--- config.mk ---
export PLATFORM = asap7
export DESIGN_NAME = pipe_stage_reg
export DESIGN_NICKNAME = d
export VERILOG_FILES = /design/src/rtl/pipe_pkg.sv /design/src/rtl/pipe_slot.sv /design/src/rtl/pipe_stage_reg.sv
export SDC_FILE = /design/constraint.sdc
export NUM_CORES = 1
export LEC_CHECK = 0
export ABC_AREA = 0
export BUFFER_PORTS_ARGS = -buffer_cell BUFx2_ASAP7_75t_R
export CORE_MARGIN = 1
export CORE_UTILIZATION = 51
export CORNER = TC
export DETAILED_ROUTE_END_ITERATION = 8
export HOLD_SLACK_MARGIN = 8.0
export PLACE_DENSITY = 0.81
export REMOVE_ABC_BUFFERS = 1
export SETUP_SLACK_MARGIN = 40.0
export SYNTH_ARGS = -nofsm -noshare
export SYNTH_HDL_FRONTEND = slang
export SYNTH_SLANG_ARGS = --single-unit
--- constraint.sdc ---
# times in ps, capacitances in fF
create_clock -name clk -period 360 [get_ports clk]
set_input_delay 18 -clock clk [delete_from_list [all_inputs] [get_ports clk]]
set_output_delay 18 -clock clk [all_outputs]
set_load 3 [all_outputs]
--- src/rtl/pipe_pkg.sv ---
// Shared state encoding and constants for the pipeline stage register.
// Latency: n/a (types and constants only).
// Backpressure: n/a.
package pipe_pkg;
    typedef enum logic [1:0] {
        EMPTY = 2'd0,
        ONE   = 2'd1,
        TWO   = 2'd2
    } pipe_state_t;

    localparam int unsigned EXC_NONE = 0;
    localparam int unsigned STALL_W  = 16;
endpackage

--- src/rtl/pipe_slot.sv ---
// One storage entry (valid, pc, data, exc) with load and clear; clear wins.
// Latency: 1 cycle from load to outputs.
// Backpressure: none; the owner decides when to load or clear.
module pipe_slot
    import pipe_pkg::*;
#(
    parameter int              PC_W    = 32,
    parameter int              DATA_W  = 32,
    parameter int              EXC_W   = 5,
    parameter logic [DATA_W-1:0] NOP_VAL = '0
) (
    input  logic              clk,
    input  logic              reset,
    input  logic              load,
    input  logic              clear,
    input  logic [PC_W-1:0]   d_pc,
    input  logic [DATA_W-1:0] d_data,
    input  logic [EXC_W-1:0]  d_exc,
    output logic              valid,
    output logic [PC_W-1:0]   pc,
    output logic [DATA_W-1:0] data,
    output logic [EXC_W-1:0]  exc
);

    // Fields are cleared together with valid so an empty slot already shows NOP.
    always_ff @(posedge clk or negedge reset) begin
        if (!reset) begin
            valid <= 1'b0;
            pc    <= '0;
            data  <= NOP_VAL;
            exc   <= EXC_W'(EXC_NONE);
        end else if (clear) begin
            valid <= 1'b0;
            pc    <= '0;
            data  <= NOP_VAL;
            exc   <= EXC_W'(EXC_NONE);
        end else if (load) begin
            valid <= 1'b1;
            pc    <= d_pc;
            data  <= d_data;
            exc   <= d_exc;
        end
    end

endmodule

--- src/rtl/pipe_stage_reg.sv ---
// Valid/ready pipeline stage register with flush and stall counter; PIPE_STAGE_SKID_EN adds a skid entry.
// Latency: 1 cycle from accept into an empty stage to out_*.
// Backpressure: in_ready drops when full (skid build: registered, no out_ready->in_ready path) or on flush.
module pipe_stage_reg
    import pipe_pkg::*;
#(
    parameter int                DATA_W  = 32,
    parameter int                PC_W    = 32,
    parameter int                EXC_W   = 5,
    parameter logic [DATA_W-1:0] NOP_VAL = '0
) (
    input  logic               clk,
    input  logic               reset,
    input  logic               flush,
    input  logic               in_valid,
    output logic               in_ready,
    input  logic [PC_W-1:0]    in_pc,
    input  logic [DATA_W-1:0]  in_data,
    input  logic [EXC_W-1:0]   in_exc,
    output logic               out_valid,
    input  logic               out_ready,
    output logic [PC_W-1:0]    out_pc,
    output logic [DATA_W-1:0]  out_data,
    output logic [EXC_W-1:0]   out_exc,
    output logic [STALL_W-1:0] stall_cnt
);

    pipe_state_t       state, state_nxt;
    logic              rdy_en;
    logic              accept, drain;
    logic              head_load, head_clear;
    logic [PC_W-1:0]   head_d_pc;
    logic [DATA_W-1:0] head_d_data;
    logic [EXC_W-1:0]  head_d_exc;

    assign accept = in_valid && in_ready;
    assign drain  = out_valid && out_ready;

    // rdy_en keeps in_ready low until the first edge after reset is released.
    always_ff @(posedge clk or negedge reset) begin
        if (!reset) begin
            state  <= EMPTY;
            rdy_en <= 1'b0;
        end else begin
            state  <= state_nxt;
            rdy_en <= 1'b1;
        end
    end

    always_comb begin
        state_nxt = state;
        if (flush) begin
            state_nxt = EMPTY;
        end else begin
            case (state)
                EMPTY: if (accept) state_nxt = ONE;
                ONE: begin
                    if (drain && !accept) state_nxt = EMPTY;
`ifdef PIPE_STAGE_SKID_EN
                    else if (accept && !drain) state_nxt = TWO;
`endif
                end
`ifdef PIPE_STAGE_SKID_EN
                TWO: if (drain) state_nxt = ONE;
`endif
                default: state_nxt = EMPTY;
            endcase
        end
    end

`ifdef PIPE_STAGE_SKID_EN
    logic              head_from_skid, skid_load, skid_clear, skid_valid;
    logic [PC_W-1:0]   skid_pc;
    logic [DATA_W-1:0] skid_data;
    logic [EXC_W-1:0]  skid_exc;
`endif

    always_comb begin
        head_load  = 1'b0;
        head_clear = 1'b0;
`ifdef PIPE_STAGE_SKID_EN
        head_from_skid = 1'b0;
        skid_load      = 1'b0;
        skid_clear     = 1'b0;
`endif
        if (flush) begin
            head_clear = 1'b1;
`ifdef PIPE_STAGE_SKID_EN
            skid_clear = 1'b1;
`endif
        end else begin
            case (state)
                EMPTY: head_load = accept;
                ONE: begin
                    if (drain) begin
                        head_load  = accept;
                        head_clear = !accept;
                    end
`ifdef PIPE_STAGE_SKID_EN
                    else skid_load = accept;
`endif
                end
`ifdef PIPE_STAGE_SKID_EN
                TWO: if (drain) begin
                    head_load      = 1'b1;
                    head_from_skid = 1'b1;
                    skid_clear     = 1'b1;
                end
`endif
                default: ;
            endcase
        end
    end

`ifdef PIPE_STAGE_SKID_EN
    assign in_ready    = rdy_en && (state != TWO) && !flush;
    assign head_d_pc   = head_from_skid ? skid_pc   : in_pc;
    assign head_d_data = head_from_skid ? skid_data : in_data;
    assign head_d_exc  = head_from_skid ? skid_exc  : in_exc;

    pipe_slot #(.PC_W(PC_W), .DATA_W(DATA_W), .EXC_W(EXC_W), .NOP_VAL(NOP_VAL)) u_skid (
        .clk(clk), .reset(reset), .load(skid_load), .clear(skid_clear),
        .d_pc(in_pc), .d_data(in_data), .d_exc(in_exc),
        .valid(skid_valid), .pc(skid_pc), .data(skid_data), .exc(skid_exc)
    );

    // The skid slot is occupied exactly when the FSM sits in TWO.
    always_ff @(posedge clk) begin
        if (reset) assert (skid_valid == (state == TWO));
    end
`else
    assign in_ready    = rdy_en && (!out_valid || out_ready) && !flush;
    assign head_d_pc   = in_pc;
    assign head_d_data = in_data;
    assign head_d_exc  = in_exc;
`endif

    pipe_slot #(.PC_W(PC_W), .DATA_W(DATA_W), .EXC_W(EXC_W), .NOP_VAL(NOP_VAL)) u_head (
        .clk(clk), .reset(reset), .load(head_load), .clear(head_clear),
        .d_pc(head_d_pc), .d_data(head_d_data), .d_exc(head_d_exc),
        .valid(out_valid), .pc(out_pc), .data(out_data), .exc(out_exc)
    );

    always_ff @(posedge clk or negedge reset) begin
        if (!reset) begin
            stall_cnt <= '0;
        end else if (out_valid && !out_ready && (stall_cnt != '1)) begin
            stall_cnt <= stall_cnt + STALL_W'(1);
        end
    end

endmodule

==> flow_metrics.env, run 1 <==
export IMPL_clk_pin_slew_ps=45
export IMPL_drc=0
export IMPL_wl_um=1620
export IMPL_status="completed"
export IMPL_wl_m4_um=191
export IMPL_yosys_warnings=1
export IMPL_end_kind="flip-flop"
export IMPL_async_flop_share=1.00
export IMPL_rsz0062_at_grt="no"
export IMPL_dp_slack_ps=74.7
export IMPL_finalClockSkew_ps=5.97
export IMPL_period_share=0.865
export IMPL_die_h_um=12.4
export IMPL_seqPwrFrac=0.418
export IMPL_cp_startpoint="u_head.valid"
export IMPL_synth_main_ff_cell="DFFASRHQNx1"
export IMPL_tns_ps=0
export IMPL_grt_pass1_wl_um=2230
export IMPL_period_needed_ps=311
export IMPL_cts_hold_fix_buffers=132
export IMPL_multiInputGateArea_um2=16.0
export IMPL_grt_pass1_vias=4698
export IMPL_p_leak_nw=64.8
export IMPL_die_area_um2=153
export IMPL_clock_latency_ps=66
export IMPL_start_util=0.519
export IMPL_final_max_slew_violation_count=0
export IMPL_rrSetupSlack_ps=49
export IMPL_setup_viol=0
export IMPL_track_usage=0.116
export IMPL_portBuffers=160
export IMPL_areaGrowthSynthToFinish_pct=62.5
export IMPL_drive_above_1_share=0.525
export IMPL_intPower_mw=0.419
export IMPL_cts_resized=0
export IMPL_drtIter0Drc=122
export IMPL_htreeDepth=3
export IMPL_gr_total_overflow=0
export IMPL_synth_area_um2=54.9
export IMPL_n_fill_cell=382
export IMPL_max_cap_viol_count=0
export IMPL_rows=38
export IMPL_setup_ws_ps=48.7
export IMPL_path_class="reg -> reg"
export IMPL_globalplace_congestion=0.617
export IMPL_reg2regPathDepth=6
export IMPL_core_um2=106
export IMPL_r2r_end="u_head.pc[2]"
export IMPL_num_nets_final=864
export IMPL_slew_headroom=0.533
export IMPL_irDropWorstVdd_mv=3.36
export IMPL_p_switching_mw=0.247
export IMPL_worstMarginPinSlew_ps=150
export IMPL_grt_max_degree=54
export IMPL_timing_rr_start="u_head.valid"
export IMPL_syn_avg_cell_area_um2=0.168
export IMPL_seq_area_frac_synth=0.608
export IMPL_sw_frac_of_total=0.370
export IMPL_cts_root_buf="BUFx2"
export IMPL_post_cts_setup_buffers=0
export IMPL_yosys_cell_types_count=28
export IMPL_clock_fmax_ghz=3.21
export IMPL_m2Wirelength_um=441
export IMPL_wl_per_cell_um=1.86
export IMPL_hp_class="in -> reg"
export IMPL_crit_path_start_kind="flip-flop"
export IMPL_via_count=5271
export IMPL_syn_inst=326
export IMPL_comb_power_share=0.331
export IMPL_finalHoldViolCount=0
export IMPL_cp_required_ps=412
export IMPL_numCtsBuffers=9
export IMPL_hpwlAfterDp_um=904
export IMPL_clkPwrFrac=0.251
export IMPL_postRouteAntennaNets=0
export IMPL_yosys_register_bits=88
export IMPL_n_antenna_cell=0
export IMPL_wl_m3_um=885
export IMPL_clock_sinks=88
export IMPL_crit_end="u_head.pc[2]"
export IMPL_clockBufferDepth=2
export IMPL_top_level_ports=161
export IMPL_powerDensity_mw_per_mm2=7470
export IMPL_die_w_um=12.4
export IMPL_via_per_inst=6.06
export IMPL_worstPathArrival_ps=364
export IMPL_worstPathMaxFanout=51
export IMPL_tritoncts="done"
export IMPL_regArea_um2=33.4
export IMPL_first_pass_iters=4
per-layer routing:
layer	track usage	vias up	part of all wire
M7	0	-	0
M6	0	0	0
M5	0.0484	0	0.063
M4	0.0424	116	0.12
M3	0.258	523	0.55
M2	0.218	2750	0.27
M1	-	1882	-
layout make-up:
type,count,share of cell area
sequential,88,0.374
timing repair buffer,382,0.315
multi-input combinational,127,0.179
inverter,93,0.0459
tie,89,0.0436
tap,76,0.0248
clock buffer,14,0.0170
clock inverter,1,0.000817
cells in the final DEF (no fill, tap or decap), drive strengths merged:
cell type and n:
AO21 2, DFFASRHQN 88, AND4 4, OA211 1, INV 94, AND2 3
AND3 6, TIEHI 89, OR2 1, AO31 1, OR5 3, AOI221 1
BUF 396, AO22 69, NAND2 2, AOI21 5, NOR2 8, OR3 5
OR4 4, XNOR2 11, AO221 1
kinds of logic after synthesis:
logic type | count (synthesis) | share of synthesized area
AO/OA/AOI/OAI | 80 | 0.194
XOR/XNOR | 11 | 0.0348
buffers and inverters | 110 | 0.101
flip-flops | 88 | 0.608
other | 1 | 0.000797
AND/OR/NAND/NOR | 36 | 0.0616
critical path: stages, from the launching register on:
cell and delay (ps):
DFFASRHQNx1 94, INVx3 15, AND2x2 22, OA211x2 50
BUFx6f 43, AO22x1 38, BUFx2 20
state kept, by name, indices dropped and copies added (netlist names):
register      cells
rdy_en            1
u_head.data      32
stall_cnt        16
u_head.valid      1
u_head.exc        5
u_head.pc        32
state             1
synth_stat cells (4+ instances only):
library cell	n	share of area
INVx1	92	0.073
DFFASRHQNx1	88	0.61
AO22x1	59	0.14
AO22x2	10	0.027
BUFx2	10	0.013
XNOR2x1	10	0.032
NOR2x1	8	0.013
AOI21x1	5	0.011
BUFx3	5	0.0080
OR3x1	5	0.0080
AND3x1	4	0.0064
AND4x1	4	0.0074
OR4x1	4	0.0074
power groups by stage:
stage | Combinational (mW) | Sequential [mW] | Clock [mW]
2_1_floorplan | 0.111 | 0.281 | 0
3_3_place_gp | 0.175 | 0.284 | 0
3_5_place_dp | 0.177 | 0.285 | 0
4_1_cts | 0.201 | 0.278 | 0.165
5_1_grt | 0.229 | 0.281 | 0.174
6_report | 0.220 | 0.279 | 0.167
through the flow:
step / power, mW / hold slack, ps / std cells / util / cell area, um^2
2_1_floorplan: 0.391 / -3.16 / 397 / - / 57.3
3_3_place_gp: 0.459 / 42.1 / 637 / 0.678 / 71.7
3_5_place_dp: 0.462 / 42.0 / 637 / 0.678 / 71.7
4_1_cts: 0.643 / -33.9 / 784 / 0.784 / 82.9
5_1_grt: 0.685 / 9.74 / 870 / 0.843 / 89.2
6_report: 0.666 / 12.1 / 870 / 0.843 / 89.2
worst min path at each step:
stage              start             to  slack [ps]  cells past startpoint
4_1_cts        in_pc[28]  u_head.pc[28]         -34                      2
6_report       in_exc[2]  u_head.exc[2]          12                      5
5_1_grt        in_exc[2]  u_head.exc[2]          10                      5
3_5_place_dp       flush   u_head.valid          42                      2
2_1_floorplan      reset         rdy_en          -3                      0
3_3_place_gp       flush   u_head.valid          42                      2
Note: power is estimated with default switching activity, not from simulation.
==> run 2, diff against run 1 <==
--- a/config.mk
+++ b/config.mk
@@ -8,11 +8,11 @@
 export ABC_AREA = 0
 export BUFFER_PORTS_ARGS = -buffer_cell BUFx2_ASAP7_75t_R
 export CORE_MARGIN = 1
-export CORE_UTILIZATION = 51
+export CORE_UTILIZATION = 35
 export CORNER = TC
 export DETAILED_ROUTE_END_ITERATION = 8
 export HOLD_SLACK_MARGIN = 8.0
-export PLACE_DENSITY = 0.81
+export PLACE_DENSITY = 0.6
 export REMOVE_ABC_BUFFERS = 1
 export SETUP_SLACK_MARGIN = 40.0
 export SYNTH_ARGS = -nofsm -noshare
==> flow_metrics.env, run 2 (synthesized netlist as in run 1, its figures left out) <==
export IMPL_status="completed"
export IMPL_clockBufferDepth=2
export IMPL_final_instance_count_excl_fill=889
export IMPL_start_util=0.354
export IMPL_dp_slack_ps=73.6
export IMPL_grt_max_degree=61
export IMPL_clock_sinks=88
export IMPL_wl_m4_um=134
export IMPL_wl_um=1460
export IMPL_irDropWorstVdd_mv=2.61
export IMPL_slew_headroom=0.463
export IMPL_cpPeakStageDelay_ps=92
export IMPL_critPathSlowestCell="DFFASRHQNx1"
export IMPL_die_w_um=14.5
export IMPL_rsz0062_at_grt="no"
export IMPL_hp_class="in -> async"
export IMPL_clock_latency_ps=64
export IMPL_htreeDepth=3
export IMPL_finalHoldViolCount=0
export IMPL_m2Wirelength_um=490
export IMPL_setup_viol=0
export IMPL_tritoncts="done"
export IMPL_setup_ws_ps=65.8
export IMPL_stdcell_area_um2=89.5
export IMPL_core_um2=155
export IMPL_hpwlAfterDp_um=926
export IMPL_crit_buf_inv=3
export IMPL_layout_commonest_cell="BUFx2"
export IMPL_max_cap_viol_count=0
export IMPL_finalClockSkew_ps=3.92
export IMPL_placedCellCount=655
export IMPL_gr_total_overflow=0
export IMPL_top_level_ports=161
export IMPL_drtIter0Drc=146
export IMPL_postRouteAntennaNets=0
export IMPL_wl_per_cell_um=1.64
export IMPL_hold_worst_slack_ps=11.3
export IMPL_clk_pin_slew_ps=26
export IMPL_n_antenna_cell=0
export IMPL_placedInstanceArea_um2=72.2
export IMPL_drc=0
export IMPL_reg_top3="u_head.data x32, u_head.pc x32, stall_cnt x16"
export IMPL_final_max_slew_violation_count=0
export IMPL_path_cells="INVx3 > AND2x2 > OA211x2 > BUFx3 > AO22x1 > BUFx2"
export IMPL_period_needed_ps=294
export IMPL_wl_m3_um=740
export IMPL_layout_common_cells="379 x BUFx2, 92 x INVx1, 89 x TIEHIx1"
export IMPL_n_fill_cell=760
export IMPL_worstPathArrival_ps=343
export IMPL_path_class="reg -> reg"
export IMPL_clock_fmax_ghz=3.40
export IMPL_crit_path_start_kind="flip-flop"
export IMPL_portBuffers=160
export IMPL_worstPathMaxFanout=40
export IMPL_drive_above_1_share=0.527
export IMPL_utilization=0.578
export IMPL_p_leak_nw=64.5
export IMPL_num_nets_final=866
export IMPL_worstMarginPinSlew_ps=172
export IMPL_die_area_um2=211
export IMPL_cts_root_buf="BUFx4"
export IMPL_cp_required_ps=409
export IMPL_via_per_inst=5.60
export IMPL_cts_resized=0
export IMPL_areaGrowthSynthToFinish_pct=63.2
export IMPL_track_usage=0.0809
export IMPL_globalplace_congestion=0.554
export IMPL_powerDensity_mw_per_mm2=7290
export IMPL_grt_pass1_vias=4698
export IMPL_critical_path_top_delay_family="flip-flops"
export IMPL_period_share=0.817
export IMPL_numCtsBuffers=9
export IMPL_rows=46
export IMPL_die_h_um=14.5
export IMPL_grt_pass1_wl_um=2190
export IMPL_first_pass_iters=4
export IMPL_end_kind="flip-flop"
export IMPL_power_mw=0.652
export IMPL_via_count=4980
export IMPL_tns_ps=0
-- run 2: cell types whose count changed in the layout (fill, tap and decap cells not counted) --
cell	delta
INVx3	+3
BUFx10	-3
BUFx4	+9
BUFx2	-9
BUFx3	+6
BUFx6f	-3
INVx5	+1
BUFx8	-1
-- run 2: where the power goes --
group	leakage (nW)	internal, mW	switching (mW)
registers	13.6	0.241	0.0388
clock network	1.65	0.0568	0.0986
logic	49.2	0.106	0.111
-- run 2: cell type report --
type	instances	area, um^2	area share
clock inverters	5	0.394	0.00440
tie cells	89	3.89	0.0435
multi-input cells	127	16.0	0.178
flip-flops and latches	88	33.4	0.373
inverters	93	4.10	0.0458
clock buffers	11	1.06	0.0119
well taps	92	2.68	0.0300
repair buffers	384	28.1	0.314
-- run 2: final timing paths --
kind | startpoint | to | slack (ps) | depth (start not counted)
setup / recovery | u_head.valid | u_head.pc[0] | 66 | 6
hold / removal | reset | u_head.pc[10] | 11 | 5
setup reg to reg | u_head.valid | u_head.pc[0] | 66 | 6
hold reg to reg | stall_cnt[4] | stall_cnt[4] | 63 | 1
max in group asynchronous | reset | stall_cnt[1] | 272 | 5
min in group clk | flush | state[0] | 16 | 5
-- run 2: worst min-delay path, delay by kind of cell --
family   cells  cell delay [ps]
buf+inv      5               91
-- run 2: per-layer routing --
layer	up-vias	track usage	share of wire
M7	-	0	0
M5	0	0.0409	0.064
M2	2664	0.163	0.34
M1	1886	-	-
M6	0	0	0
M4	106	0.0293	0.092
M3	324	0.164	0.51
-- run 2: timing repair --
item	in CTS	in global routing
hold buffers	135	83
setup buffers	0	0
endpoints found under the hold margin	130	86
==> run 3, diff against run 2 <==
==> constraint.sdc (replaced) <==
# times in ps, capacitances in fF
create_clock -name clk -period 290 [get_ports clk]
set_input_delay 14.5 -clock clk [delete_from_list [all_inputs] [get_ports clk]]
set_output_delay 14.5 -clock clk [all_outputs]
set_load 3 [all_outputs]
==> flow_metrics.env, run 3 (synthesized netlist as in run 1, its figures left out) <==
export IMPL_stdcell_area_um2=93.2
export IMPL_multiInputGateArea_um2=16.7
export IMPL_crit_path_start_kind="flip-flop"
export IMPL_violations="setup timing"
export IMPL_end_kind="flip-flop"
export IMPL_wl_m4_um=151
export IMPL_numCtsBuffers=9
export IMPL_die_area_um2=211
export IMPL_r2r_end="u_head.pc[10]"
export IMPL_clock_fmax_ghz=3.41
export IMPL_timing_rr_start="u_head.valid"
export IMPL_postRouteAntennaNets=0
export IMPL_irDropWorstVdd_mv=3.45
export IMPL_core_um2=155
export IMPL_wl_um=1520
export IMPL_reg_top3="u_head.data x32, u_head.pc x32, stall_cnt x16"
export IMPL_cp_required_ps=349
export IMPL_clockBufferDepth=2
export IMPL_m2Wirelength_um=489
export IMPL_cp_depth=6
export IMPL_period_share=1.01
export IMPL_layout_common_cells="377 x BUFx2, 92 x INVx1, 89 x TIEHIx1"
export IMPL_grt_pass1_vias=4827
export IMPL_drc=0
export IMPL_drtIter0Drc=92
export IMPL_grt_max_degree=70
export IMPL_clock_sinks=88
export IMPL_clk_pin_slew_ps=26
export IMPL_globalplace_congestion=0.565
export IMPL_gr_total_overflow=0
export IMPL_cts_root_buf="BUFx4"
export IMPL_p_leak_nw=69.5
export IMPL_num_nets_final=889
export IMPL_worstPathArrival_ps=352
export IMPL_hp_class="in -> async"
export IMPL_areaGrowthSynthToFinish_pct=69.8
export IMPL_crit_buf_inv=2
export IMPL_via_count=5080
export IMPL_htreeDepth=3
export IMPL_wl_m3_um=792
export IMPL_critical_path_top_delay_family="compound AO/OA/AOI/OAI gates"
export IMPL_first_pass_iters=4
export IMPL_worstMarginPinSlew_ps=145
export IMPL_cp_startpoint="u_head.valid"
export IMPL_rsz0062_at_grt="yes"
export IMPL_hold_worst_slack_ps=13.8
export IMPL_track_usage=0.0822
export IMPL_clock_latency_ps=64
export IMPL_rrSetupSlack_ps=-3
export IMPL_finalClockSkew_ps=4.01
export IMPL_max_cap_viol_count=0
export IMPL_die_h_um=14.5
export IMPL_rows=46
export IMPL_start_util=0.354
export IMPL_placedInstanceArea_um2=73.5
export IMPL_portBuffers=160
export IMPL_n_antenna_cell=0
export IMPL_final_max_slew_violation_count=0
export IMPL_dp_slack_ps=22.1
export IMPL_reg2regPathDepth=6
export IMPL_drive_above_1_share=0.602
export IMPL_powerDensity_mw_per_mm2=9640
export IMPL_slew_headroom=0.548
export IMPL_critPathSlowestCell="DFFASRHQNx1"
export IMPL_wl_per_cell_um=1.67
export IMPL_top_level_ports=161
export IMPL_n_fill_cell=710
export IMPL_status="finished with violations"
export IMPL_path_cells="BUFx3 > NOR2x1 > AO31x2 > AOI21x1 > BUFx12 > AO22x2"
export IMPL_via_per_inst=5.57
export IMPL_path_class="reg -> reg"
export IMPL_tns_ps=-32.2
export IMPL_regArea_um2=33.4
export IMPL_grt_pass1_wl_um=2240
export IMPL_setup_ws_ps=-3.14
export IMPL_layout_commonest_cell="BUFx2"
export IMPL_worstPathMaxFanout=69
export IMPL_setup_viol=18
export IMPL_hpwlAfterDp_um=941
export IMPL_finalHoldViolCount=0
export IMPL_die_w_um=14.5
export IMPL_tritoncts="done"
export IMPL_cpPeakStageDelay_ps=77
export IMPL_period_needed_ps=293
## run 3: repair_timing
item	CTS	global route
endpoints found under the setup margin	83	80
pin swaps	4	53
setup buffers	8	2
hold buffers	139	79
resized for setup	7	52
endpoints found under the hold margin	104	75
## run 3: stage by stage
stage | utilization | std cells | power [mW]
after CTS | 0.558 | 831 | 0.873
after detailed placement | 0.474 | 668 | 0.613
after global routing | 0.601 | 912 | 0.932
after global placement | 0.474 | 668 | 0.611
final | 0.601 | 912 | 0.898
after floorplan | - | 397 | 0.485
## run 3: metal layers
metal / part of all wire / GRT usage / vias up
M1: - / - / 1933
M2: 0.32 / 0.159 / 2704
M3: 0.52 / 0.175 / 336
M4: 0.099 / 0.0319 / 107
M5: 0.057 / 0.0360 / 0
M6: 0 / 0 / 0
M7: 0 / 0 / -
## run 3: how the worst max path moves through the flow
| stage | to | slack [ps] |
|---|---|---|
| final | u_head.pc[10] | -3 |
| after floorplan | u_head.data[0] | -29 |
| after detailed placement | stall_cnt[11] | 22 |
| after CTS | stall_cnt[12] | 32 |
| after global routing | u_head.data[7] | 9 |
| after global placement | stall_cnt[11] | 26 |
## run 3: area by class of cell
type / count / share of cell area
inverter: 93 / 0.0440
tie: 89 / 0.0418
timing repair buffer: 407 / 0.329
multi-input combinational: 127 / 0.179
clock buffer: 13 / 0.0169
tap: 92 / 0.0288
clock inverter: 3 / 0.00282
sequential: 88 / 0.358
## run 3: worst reg2reg max path, stage by stage, from the launching register on
cell	delay, ps
DFFASRHQNx1	77
BUFx3	30
NOR2x1	11
AO31x2	27
AOI21x1	11
BUFx12	33
AO22x2	99
## run 3: power breakdown
part	internal, mW	switching (mW)
Sequential	0.299	0.0200
Clock	0.104	0.122
Combinational	0.174	0.178
